### config.mk
export PLATFORM = ihp-sg13g2
export DESIGN_NAME = encoder_sel_ctrl
export DESIGN_NICKNAME = d
export VERILOG_FILES = /design/src/rtl/encoder_sel_ctrl.sv
export SDC_FILE = /design/constraint.sdc
export NUM_CORES = 1
export LEC_CHECK = 0
export CAP_MARGIN = 15
export CORE_MARGIN = 25
export CORE_UTILIZATION = 60
export CTS_BUF_LIST = sg13g2_buf_8
export DETAILED_ROUTE_END_ITERATION = 8
export DONT_BUFFER_PORTS = 1
export GPL_TIMING_DRIVEN = 0
export PLACE_DENSITY = 0.76
export SYNTH_ARGS = -nofsm -noshare
export SYNTH_HDL_FRONTEND = slang
export SYNTH_SLANG_ARGS = --single-unit
### constraint.sdc
create_clock -name CLK -period 11.9 [get_ports CLK]
set_clock_uncertainty 0.15 [all_clocks]
set_input_delay 1.785 -clock CLK [delete_from_list [all_inputs] [get_ports CLK]]
set_output_delay 1.785 -clock CLK [all_outputs]
set_load 0.01 [all_outputs]
### src/rtl/encoder_sel_ctrl.sv
// Symbol-frequency accumulator that picks the cheapest of three fixed prefix-code encoders.
// Optional `SEL_OVERRIDE_EN adds force_en/force_sel to override the selection in EVAL2.
module encoder_sel_ctrl #(
  parameter int FREQ_BIT      = 10,
  parameter int TOTAL_LEN_BIT = 16,
  parameter int WIN_BIT       = 10
) (
  input  logic                     CLK,
  input  logic                     RST,
  input  logic                     start,
  input  logic [WIN_BIT-1:0]       win_len,
  input  logic                     sym_valid,
  input  logic [2:0]               sym,
  output logic                     sym_ready,
  output logic                     sel_valid,
  output logic [1:0]               encoder_sel,
  output logic [TOTAL_LEN_BIT-1:0] best_len,
  input  logic                     sel_ready,
`ifdef SEL_OVERRIDE_EN
  input  logic                     force_en,
  input  logic [1:0]               force_sel,
`endif
  output logic                     busy
);

  typedef enum logic [2:0] {
    S_IDLE,
    S_ACCUM,
    S_EVAL0,
    S_EVAL1,
    S_EVAL2,
    S_DONE
  } state_t;

  state_t state_q, state_nxt;

  logic [FREQ_BIT-1:0]      bin_q [0:4];
  logic [WIN_BIT-1:0]       cnt_q;
  logic [WIN_BIT-1:0]       wl_q;
  logic [WIN_BIT-1:0]       cnt_inc;
  logic [TOTAL_LEN_BIT-1:0] best_q, best_nxt;
  logic [1:0]               idx_q, idx_nxt;
  logic                     accept;

  logic [TOTAL_LEN_BIT-1:0] e1, e2, e3, e4, e5, sum2345;
  logic [TOTAL_LEN_BIT-1:0] total0, total1, total2;

  assign sym_ready = (state_q == S_ACCUM);
  assign sel_valid = (state_q == S_DONE);
  assign busy      = (state_q != S_IDLE);
  assign accept    = sym_valid && (state_q == S_ACCUM);
  assign cnt_inc   = cnt_q + WIN_BIT'(1);

  assign e1 = TOTAL_LEN_BIT'(bin_q[0]);
  assign e2 = TOTAL_LEN_BIT'(bin_q[1]);
  assign e3 = TOTAL_LEN_BIT'(bin_q[2]);
  assign e4 = TOTAL_LEN_BIT'(bin_q[3]);
  assign e5 = TOTAL_LEN_BIT'(bin_q[4]);

  // Code lengths: enc0 = 1,2,3,4,4  enc1 = 2,2,2,3,3  enc2 = 1,3,3,3,3
  assign total0  = e1 + (e2 << 1) + (e3 << 1) + e3 + (e4 << 2) + (e5 << 2);
  assign total1  = (e1 << 1) + (e2 << 1) + (e3 << 1) + (e4 << 1) + e4 + (e5 << 1) + e5;
  assign sum2345 = e2 + e3 + e4 + e5;
  assign total2  = e1 + (sum2345 << 1) + sum2345;

  always_comb begin
    state_nxt = state_q;
    case (state_q)
      S_IDLE:  if (start) state_nxt = (win_len == '0) ? S_EVAL0 : S_ACCUM;
      S_ACCUM: if (accept && (cnt_inc == wl_q)) state_nxt = S_EVAL0;
      S_EVAL0: state_nxt = S_EVAL1;
      S_EVAL1: state_nxt = S_EVAL2;
      S_EVAL2: state_nxt = S_DONE;
      S_DONE:  if (sel_ready) state_nxt = S_IDLE;
      default: state_nxt = S_IDLE;
    endcase
  end

  // Strict less-than keeps the lowest index on ties.
  always_comb begin
    best_nxt = best_q;
    idx_nxt  = idx_q;
    case (state_q)
      S_EVAL0: begin
        best_nxt = total0;
        idx_nxt  = 2'd0;
      end
      S_EVAL1: begin
        if (total1 < best_q) begin
          best_nxt = total1;
          idx_nxt  = 2'd1;
        end
      end
      S_EVAL2: begin
        if (total2 < best_q) begin
          best_nxt = total2;
          idx_nxt  = 2'd2;
        end
`ifdef SEL_OVERRIDE_EN
        if (force_en) begin
          case (force_sel)
            2'd0: begin
              best_nxt = total0;
              idx_nxt  = 2'd0;
            end
            2'd1: begin
              best_nxt = total1;
              idx_nxt  = 2'd1;
            end
            default: begin
              best_nxt = total2;
              idx_nxt  = 2'd2;
            end
          endcase
        end
`endif
      end
      default: ;
    endcase
  end

  always_ff @(posedge CLK) begin
    if (RST) begin
      state_q     <= S_IDLE;
      cnt_q       <= '0;
      wl_q        <= '0;
      best_q      <= '0;
      idx_q       <= '0;
      encoder_sel <= '0;
      best_len    <= '0;
      for (int unsigned i = 0; i < 5; i++) bin_q[i] <= '0;
    end else begin
      state_q <= state_nxt;
      best_q  <= best_nxt;
      idx_q   <= idx_nxt;
      if ((state_q == S_IDLE) && start) begin
        cnt_q <= '0;
        wl_q  <= win_len;
        for (int unsigned i = 0; i < 5; i++) bin_q[i] <= '0;
      end
      if (accept) begin
        cnt_q <= cnt_inc;
        // Symbols 5..7 advance the window count but touch no bin.
        for (int unsigned i = 0; i < 5; i++) begin
          if ((sym == 3'(i)) && (bin_q[i] != '1)) bin_q[i] <= bin_q[i] + FREQ_BIT'(1);
        end
      end
      // Result outputs only move when the final choice is known.
      if (state_q == S_EVAL2) begin
        encoder_sel <= idx_nxt;
        best_len    <= best_nxt;
      end
    end
  end

endmodule

==> results of run 1 <==
==> synthesized netlist by cell type <==
master / n
o21ai_1: 195
and4_1: 20
buf_16: 1
a221oi_1: 95
inv_2: 1
a21oi_1: 188
buf_8: 11
a22oi_1: 58
nor2_2: 1
buf_2: 57
xor2_1: 53
a21o_1: 53
nand2_1: 238
nand3_1: 78
nor3_1: 75
nand4_1: 43
and2_1: 75
or4_1: 10
mux2_1: 43
tiehi: 1
nand3b_1: 17
buf_4: 26
nor4_1: 33
nand2b_1: 31
a21oi_2: 4
buf_1: 212
nor2b_1: 27
xnor2_1: 226
nor3_2: 1
and3_1: 18
or3_1: 22
or2_1: 45
nor2_1: 287
nor4_2: 4
dfrbpq_1: 109
inv_1: 113
==> routing by layer <==
layer / part of all wire / vias up / wire length, um / global-route usage
Metal4: 0.081 / 41 / 5855 / 0.005342
Metal3: 0.45 / 1003 / 33080 / 0.2140
Metal2: 0.46 / 8344 / 33480 / 0.3141
Metal5: 0.0043 / - / 313 / 0.0002851
Metal1: - / 8867 / - / -
==> cells in the final DEF (no fill, tap or decap), types with 26 or more instances in the layout <==
cell type and instances:
nand2b_1 31, buf_8 28, and2_1 75, nand3_1 78, nor2_1 287, buf_1 335
nand2_1 238, buf_4 26, xor2_1 53, a22oi_1 58, nor2b_1 27, a221oi_1 95
tiehi 109, nor4_1 33, o21ai_1 195, a21o_1 53, a21oi_1 188, dfrbpq_1 109
buf_2 57, nor3_1 75, mux2_1 43, xnor2_1 226, inv_1 116, nand4_1 43
or2_1 45
==> where the power goes <==
group,internal [uW],switching [uW]
Clock,106,111
Sequential,509,4.11
Combinational,64.0,113
Total,679,228
==> final cells by class <==
class	count	area, um^2
sequential	109	5340
tie	109	791.1
multi-input combinational	1940	19960
fill	2656	16190
clock inverter	3	16.33
buffer	307	2738
inverter	114	622.3
clock buffer	17	401.0
timing repair buffer	123	892.7
==> worst max path at each step <==
stage	end	slack, ps	cells past startpoint
floorplan	best_q[1]$_SDFF_PP0_	7610	32
global placement	best_q[1]$_SDFF_PP0_	6940	32
detailed placement	best_q[0]$_SDFF_PP0_	6020	37
CTS	best_q[0]$_SDFF_PP0_	5980	37
global route	best_q[6]$_SDFF_PP0_	5430	37
finish	best_len[4]$_SDFFE_PP0P_	5850	37
==> stage by stage <==
stage	util	std cells
floorplan	-	2579
global placement	0.6273	2579
detailed placement	0.6463	2702
CTS	0.6552	2722
global route	0.6552	2722
finish	0.6552	2722
==> registers in the layout (all words and copies together) (netlist names) <==
signal       count
best_len        16
best_q          16
bin_q           50
cnt_q           10
encoder_sel      2
idx_q            2
state_q          3
wl_q            10
==> worst max-delay path: cells and delay by family, from the launching register on <==
| family | cells | cell delay [ps] |
|---|---|---|
| DFF | 1 | 180 |
| xor gates and xnor gates | 1 | 210 |
| buffers and inverters | 15 | 2130 |
| muxes | 1 | 170 |
| AOI/OAI and AO/OA | 11 | 1740 |
| and+or+nand+nor | 9 | 1310 |
==> cell families (layout without fill, tap and decap cells) <==
kind of cell	count (synthesis)	in the layout	share of synthesized area
DFF	109	109	0.1863
other	1	109	0.0002532
and+or+nand+nor	1025	1025	0.3110
muxes	43	43	0.02722
buffers and inverters	421	564	0.1172
AOI/OAI and AO/OA	593	593	0.2168
xor gates and xnor gates	279	279	0.1413
==> impl_metrics.tcl, run 1 <==
set metrics [dict create \
    status "complete, but fails checks" \
    violations "fanout limit" \
    cts_hold_buffers 0 \
    power.total_uw 907.4 \
    io_buffer_count 0 \
    synth_seq_area_share 0.1863 \
    via_count 18260 \
    drcViolationCount 0 \
    maxSlewHeadroom 0.7049 \
    setup_viol 0 \
    min_path_cells 2 \
    period_share 0.5086 \
    detail-route-antenna-nets 0 \
    dieArea_um2 72140 \
    syn_avg_cell_area_um2 11.60 \
    grt_util_all_layers 0.1308 \
    drv_cap 0 \
    synth.area.top_cells "dfrbpq_1 19%, xnor2_1 11%, nor2_1 7.3%" \
    syn_to_final_growth_pct 7.304 \
    ys_ff_latch 109 \
    cts.reportedPaths.clkPinSlew_ps 40 \
    yosys.area.top_type "dfrbpq_1" \
    postCtsSetupBuffers 0 \
    r2r-end "best_len[4]$_SDFFE_PP0P_" \
    ys_types 36 \
    clock_path_buffers 2 \
    rows 57 \
    powerDensity_nw_per_um2 29.50 \
    avgViaCountPerCell 6.706 \
    period_needed_ps 6052 \
    netlist_area_um2 28670 \
    drv_slew 0 \
    reg2reg_from "bin_q[0][22]$_SDFFCE_PN0P_" \
    worst_pin_slew_ps 740.0 \
    core-area_um2 46950 \
    tap_cells 0 \
    preCtsSetupSlack_ps 6018 \
    cts_resized 0 \
    layout-drive-gt1-share 0.04519 \
    ff2ff_setup_slack_ps 5850 \
    synthCells 2471 \
    grt_setup_unrepaired "false" \
    first_global_vias 17050 \
    cp_data_arrival_time_ps 6000 \
    critPathKind "reg -> reg" \
    clock_latency_ps 250 \
    finalHoldViolCount 0 \
    synth_top_area_frac 0.1863 \
    worst_setup_path_start_kind "flip-flop" \
    initial_core_util 0.6106 \
    antenna_cells 0 \
    cp_slowest_cell "o21ai_1" \
    drt_iter0_markers 1650 \
    htreeDepth 4 \
    wl_per_cell_um 26.72 \
    cts_root_buf "buf_8" \
    cts_tree "done" \
    grt_max_degree 17 \
    ir_drop_v 0.001210 \
    fmax_mhz 165.2 \
    hold_class "reg -> reg" \
    rr_worst_depth 37 \
    cts.sinks 109 \
    cp-end-kind "flip-flop" \
    die_w_um 268.6 \
    fin_hold_ws_ps 165.9 \
    fin_ws_ps 5848 \
    fin_nets 2739 \
    final_cell_area_um2 30760 \
    cellLeakagePower_uw 1.122 \
    boundaryPins 39 \
    die_h_um 268.6 \
    place.gp.congestion 0.5279 \
    worstHoldStart "wl_q[3]$_SDFFE_PP0P_" \
    max_stage_delay_ps 270 \
    wl_mm 72.72 \
    cts_buffers 17 \
    antenna_found_initial 0 \
    place_area_um2 30340 \
    startpoint "bin_q[0][22]$_SDFFCE_PN0P_" \
    critPathMaxFanout 8 \
    ys_warn_count 1 \
    grt.overflow.total 0 \
    drv_fanout 1 \
    finalSetupTns_ps 0 \
    worstHoldEndpoint "wl_q[3]$_SDFFE_PP0P_" \
    dp_hpwl_mm 60.10 \
    grt_pass1_wl_mm 113.1 \
    first_pass_iters 5 \
    required_ps 11850 \
]
(Power assumes the default switching activity.)
==> run 2: changes to the inputs <==
- ABC_AREA: unset -> 1
- PLACE_DENSITY: 0.76 -> 0.77
- clock period: 11.9 -> 6.2 ns (I/O delays scaled with it)
==> impl_metrics.tcl, run 2 <==
set metrics [dict create \
    status "complete, but fails checks" \
    violations "fanout limit" \
    cts_tree "done" \
    cellLeakagePower_uw 0.8281 \
    syn_avg_cell_area_um2 11.38 \
    fmax_mhz 221.5 \
    finalSetupTns_ps 0 \
    place.gp.congestion 0.4859 \
    boundaryPins 39 \
    ys.flop_type "dfrbpq_1" \
    die_w_um 237.2 \
    reg_top3 "bin_q (50), best_len (16), best_q (16)" \
    initial_core_util 0.6082 \
    synthCells 1848 \
    htreeDepth 4 \
    worst_pin_slew_ps 434.8 \
    grt.overflow.total 0 \
    drv_slew 0 \
    dp_hpwl_mm 35.48 \
    min_path_cells 2 \
    cts_buffers 17 \
    first_pass_iters 5 \
    cts_hold_buffers 0 \
    cts.sinks 109 \
    core-area_um2 34580 \
    die_h_um 237.2 \
    synth.area.top_cells "dfrbpq_1 25%, nand2_1 13%, xnor2_1 9.3%" \
    ys_warn_count 1 \
    io_buffer_count 0 \
    hold_class "reg -> reg" \
    fin_nets 2023 \
    wl_per_cell_um 20.87 \
    critPathMaxFanout 8 \
    synth_top_area_frac 0.2539 \
    critPathKind "reg -> reg" \
    drv_fanout 1 \
    grt_util_all_layers 0.1000 \
    drt_iter0_markers 584 \
    syn_to_final_growth_pct 6.746 \
    grt_max_degree 17 \
    netlist_area_um2 21030 \
    largest_reg_flops 50 \
    max_flop_register "bin_q" \
    grt_pass1_wl_mm 66.20 \
    finalHoldViolCount 0 \
    via_count 11110 \
    cp_data_arrival_time_ps 4490 \
    powerDensity_nw_per_um2 88.82 \
    grt_setup_unrepaired "false" \
    maxSlewHeadroom 0.8266 \
    synthMostInstantiatedCell "nand2_1" \
    cts_resized 0 \
    crit_top_cell "nand2_2" \
    ir_drop_v 0.004230 \
    rr_worst_depth 42 \
    period_needed_ps 4515 \
    most-common-layout-cells "383 x nand2_1, 230 x inv_1, 153 x nor2_1, 138 x a21oi_1, 135 x xnor2_1" \
    wl_mm 41.87 \
    layout_commonest_cell "nand2_1" \
    postCtsSetupBuffers 0 \
    ys_types 34 \
    first_global_vias 10850 \
    avgViaCountPerCell 5.537 \
    cts_root_buf "buf_8" \
    rows 49 \
    dieArea_um2 56280 \
    drv_cap 0 \
    layout-drive-gt1-share 0.08873 \
    synth_commonest_cells "383 x nand2_1, 227 x inv_1, 153 x nor2_1, 138 x a21oi_1, 135 x xnor2_1" \
    setup_viol 0 \
    required_ps 6180 \
    period_share 0.7282 \
    max_stage_delay_ps 280 \
    fin_util 0.6492 \
    cts.reportedPaths.clkPinSlew_ps 40 \
    yosys.area.top_type "dfrbpq_1" \
    drcViolationCount 0 \
    worst_setup_path_start_kind "flip-flop" \
    cp_slowest_cell "buf_1" \
    antenna_cells 0 \
    cp-end-kind "flip-flop" \
    clock_path_buffers 2 \
    clock_latency_ps 240 \
    detail-route-antenna-nets 0 \
    ys_ff_latch 109 \
    antenna_found_initial 0 \
    synth_seq_area_share 0.2539 \
    tap_cells 0 \
]
run 2: through the flow:
step	area [um^2]	power, uW	std cells	hold WS, ps	setup slack [ps]
6_report	22450	1994	2006	138.6	1685
5_1_grt	22450	2093	2006	156.6	1269
4_1_cts	22450	1993	2006	139.6	1742
3_5_place_dp	22030	1599	1986	128.9	1755
3_3_place_gp	21820	1573	1956	119.4	2359
2_1_floorplan	21820	1478	1956	107.1	2889
run 2: routing by layer:
layer,track usage,routed length [um],vias up
Metal1,-,-,6022
Metal2,0.2403,21450,4852
Metal3,0.1667,18870,230
Metal4,0.0006254,1501,4
Metal5,0,55,-
run 2: layout make-up:
cell class	instances	area, um^2
Sequential cell	109	5340
Multi-Input combinational cell	1412	13380
Buffer	89	976.1
Timing Repair Buffer	30	217.7
Tie cell	109	791.1
Fill cell	2022	12130
Clock inverter	3	16.33
Inverter	237	1326
Clock buffer	17	401.0
run 2: critical path, delay by kind of cell, from the launching register on:
kind                   cells  cell delay, ps
AO/OA/AOI/OAI              4             350
XOR/XNOR                   2             270
buffers and inverters     10            1210
flip-flops                 1             190
AND/OR/NAND/NOR           26            2210
run 2: cells by family after synthesis:
family / count (synthesis) / synth area share
and+or+nand+nor: 976 / 0.3909
other: 1 / 0.0003451
AOI/OAI and AO/OA: 225 / 0.09981
xor gates and xnor gates: 211 / 0.1456
DFF: 109 / 0.2539
buffers and inverters: 326 / 0.1095
run 2: worst paths after layout:
check / endpoint / from / slack, ps
setup / recovery: best_len[11]$_SDFFE_PP0P_ / bin_q[0][11]$_SDFFCE_PN0P_ / 1690
hold / removal: best_q[15]$_SDFF_PP0_ / best_q[15]$_SDFF_PP0_ / 140
setup reg to reg: best_len[11]$_SDFFE_PP0P_ / bin_q[0][11]$_SDFFCE_PN0P_ / 1690
hold reg to reg: best_q[15]$_SDFF_PP0_ / best_q[15]$_SDFF_PP0_ / 140
run 2: power breakdown:
part           internal [uW]  total (uW)  switching (uW)
clock                    202         395             192
sequential              1000        1010            10.0
combinational            230         589             358
total                   1430        1990             560
==> run 3: changes to the inputs <==
- PLACE_DENSITY: 0.77 -> 0.8
- clock period: 6.2 -> 4.1 ns (I/O delays scaled with it)
==> impl_metrics.tcl, run 3 (same netlist as run 2, synthesis figures left out) <==
set metrics [dict create \
    status "complete, but fails checks" \
    violations "fanout limit" \
    rows 49 \
    antenna_cells 0 \
    cp_data_arrival_time_ps 3970 \
    finalHoldViolCount 0 \
    cellLeakagePower_uw 0.8068 \
    cts_root_buf "buf_8" \
    worst_setup_path_start_kind "flip-flop" \
    cts.sinks 109 \
    cts.reportedPaths.clkPinSlew_ps 40 \
    reg_top3 "bin_q (50), best_len (16), best_q (16)" \
    grt_setup_unrepaired "true" \
    antenna_found_initial 0 \
    fillers 1867 \
    period_share 0.9734 \
    htreeDepth 4 \
    drv_cap 0 \
    first_pass_iters 5 \
    die_w_um 237.2 \
    maxSlewHeadroom 0.8322 \
    cts_buffers 17 \
    tap_cells 0 \
    critPathKind "reg -> reg" \
    max_stage_delay_ps 190 \
    grt_util_all_layers 0.09932 \
    fin_util 0.6759 \
    critPathBufInv 7 \
    required_ps 4080 \
    detail-route-antenna-nets 0 \
    dp_hpwl_mm 34.99 \
    cp_slowest_cell "nand3_1" \
    largest_reg_flops 50 \
    dieArea_um2 56280 \
    avgViaCountPerCell 5.536 \
    drv_slew 0 \
    regArea_um2 5347 \
    period_needed_ps 3991 \
    layout_commonest_cell "nand2_1" \
    ir_drop_v 0.004648 \
    drv_fanout 1 \
    grt_pass1_wl_mm 66.30 \
    hold_class "reg -> reg" \
    setup_viol 0 \
    layout-drive-gt1-share 0.1257 \
    cts_tree "done" \
    finalSetupTns_ps 0 \
    multi_input_area_um2 13640 \
    most-common-layout-cells "349 x nand2_1, 223 x inv_1, 147 x nor2_1, 136 x buf_1, 135 x xnor2_1" \
    critPathTopFamily "simple AND/OR/NAND/NOR gates" \
    drcViolationCount 0 \
    max_flop_register "bin_q" \
    io_buffer_count 0 \
    grt.overflow.total 0 \
    place.gp.congestion 0.4819 \
    wl_per_cell_um 20.71 \
    via_count 11450 \
    worst_pin_slew_ps 420.8 \
    first_global_vias 10840 \
    cp-end-kind "flip-flop" \
    die_h_um 237.2 \
    drt_iter0_markers 705 \
    wl_mm 42.82 \
    powerDensity_nw_per_um2 132.1 \
    clock_latency_ps 250 \
    core-area_um2 34580 \
    boundaryPins 39 \
    crit_top_cell "nand2_2" \
    fmax_mhz 250.6 \
    initial_core_util 0.6082 \
    clock_path_buffers 2 \
    critPathMaxFanout 6 \
    syn_to_final_growth_pct 11.14 \
    fin_nets 2085 \
    grt_max_degree 17 \
]
-- run 3: cell types whose count changed in the layout (fill, tap and decap cells not counted), sizes merged --
cell  before  now
buf      136  198
-- run 3: repair_timing --
action | in CTS | in global routing
resized for setup | 6 | 97
hold buffers | 0 | 0
setup buffers | 5 | 63
setup endpoints to repair | 24 | 32
pin swaps | 5 | 81
-- run 3: worst min-delay path, cell delays in order (launching register included) --
cell and delay, ps:
dfrbpq_1 170, inv_1 50, nor3_1 40
-- run 3: power by group --
| part | switching, uW | internal [uW] |
|---|---|---|
| Combinational | 578 | 387 |
| Clock | 288 | 305 |
| Sequential | 15.3 | 1510 |
-- run 3: final timing paths --
| check | from | end | slack, ps | cells past startpoint |
|---|---|---|---|---|
| max | bin_q[0][21]$_SDFFCE_PN0P_ | best_len[7]$_SDFFE_PP0P_ | 110 | 39 |
| min | best_q[14]$_SDFF_PP0_ | best_q[14]$_SDFF_PP0_ | 140 | 2 |
| max reg2reg | bin_q[0][21]$_SDFFCE_PN0P_ | best_len[7]$_SDFFE_PP0P_ | 110 | 39 |
| min reg2reg | best_q[14]$_SDFF_PP0_ | best_q[14]$_SDFF_PP0_ | 140 | 2 |
-- run 3: per-stage QoR --
stage                     setup slack, ps  instances  power [uW]  hold slack [ps]  area (um^2)
after global placement              277.8       1956        2374            119.7        21820
after floorplan                     789.1       1956        2235            107.1        21820
after CTS                           8.435       2011        3011            137.9        22510
final                               109.2       2068        3088            140.0        23370
after global routing               -177.9       2068        3238            155.6        23370
after detailed placement           -308.7       1986        2415            128.1        22030
-- run 3: area by class of cell --
class	instances	share of cell area
multi-input cells	1412	0.5833
plain buffers	84	0.04091
clock inverters	3	0.0006986
repair buffers	97	0.03741
flip-flops and latches	109	0.2288
clock buffers	17	0.01715
inverters	237	0.05791
tie cells	109	0.03384
-- run 3: metal layers --
metal / vias up / routed length (um) / GRT usage
Metal5: - / 10 / 0
Metal4: 5 / 2083 / 0.001016
Metal3: 333 / 18840 / 0.1621
Metal2: 4981 / 21890 / 0.2424
Metal1: 6130 / - / -
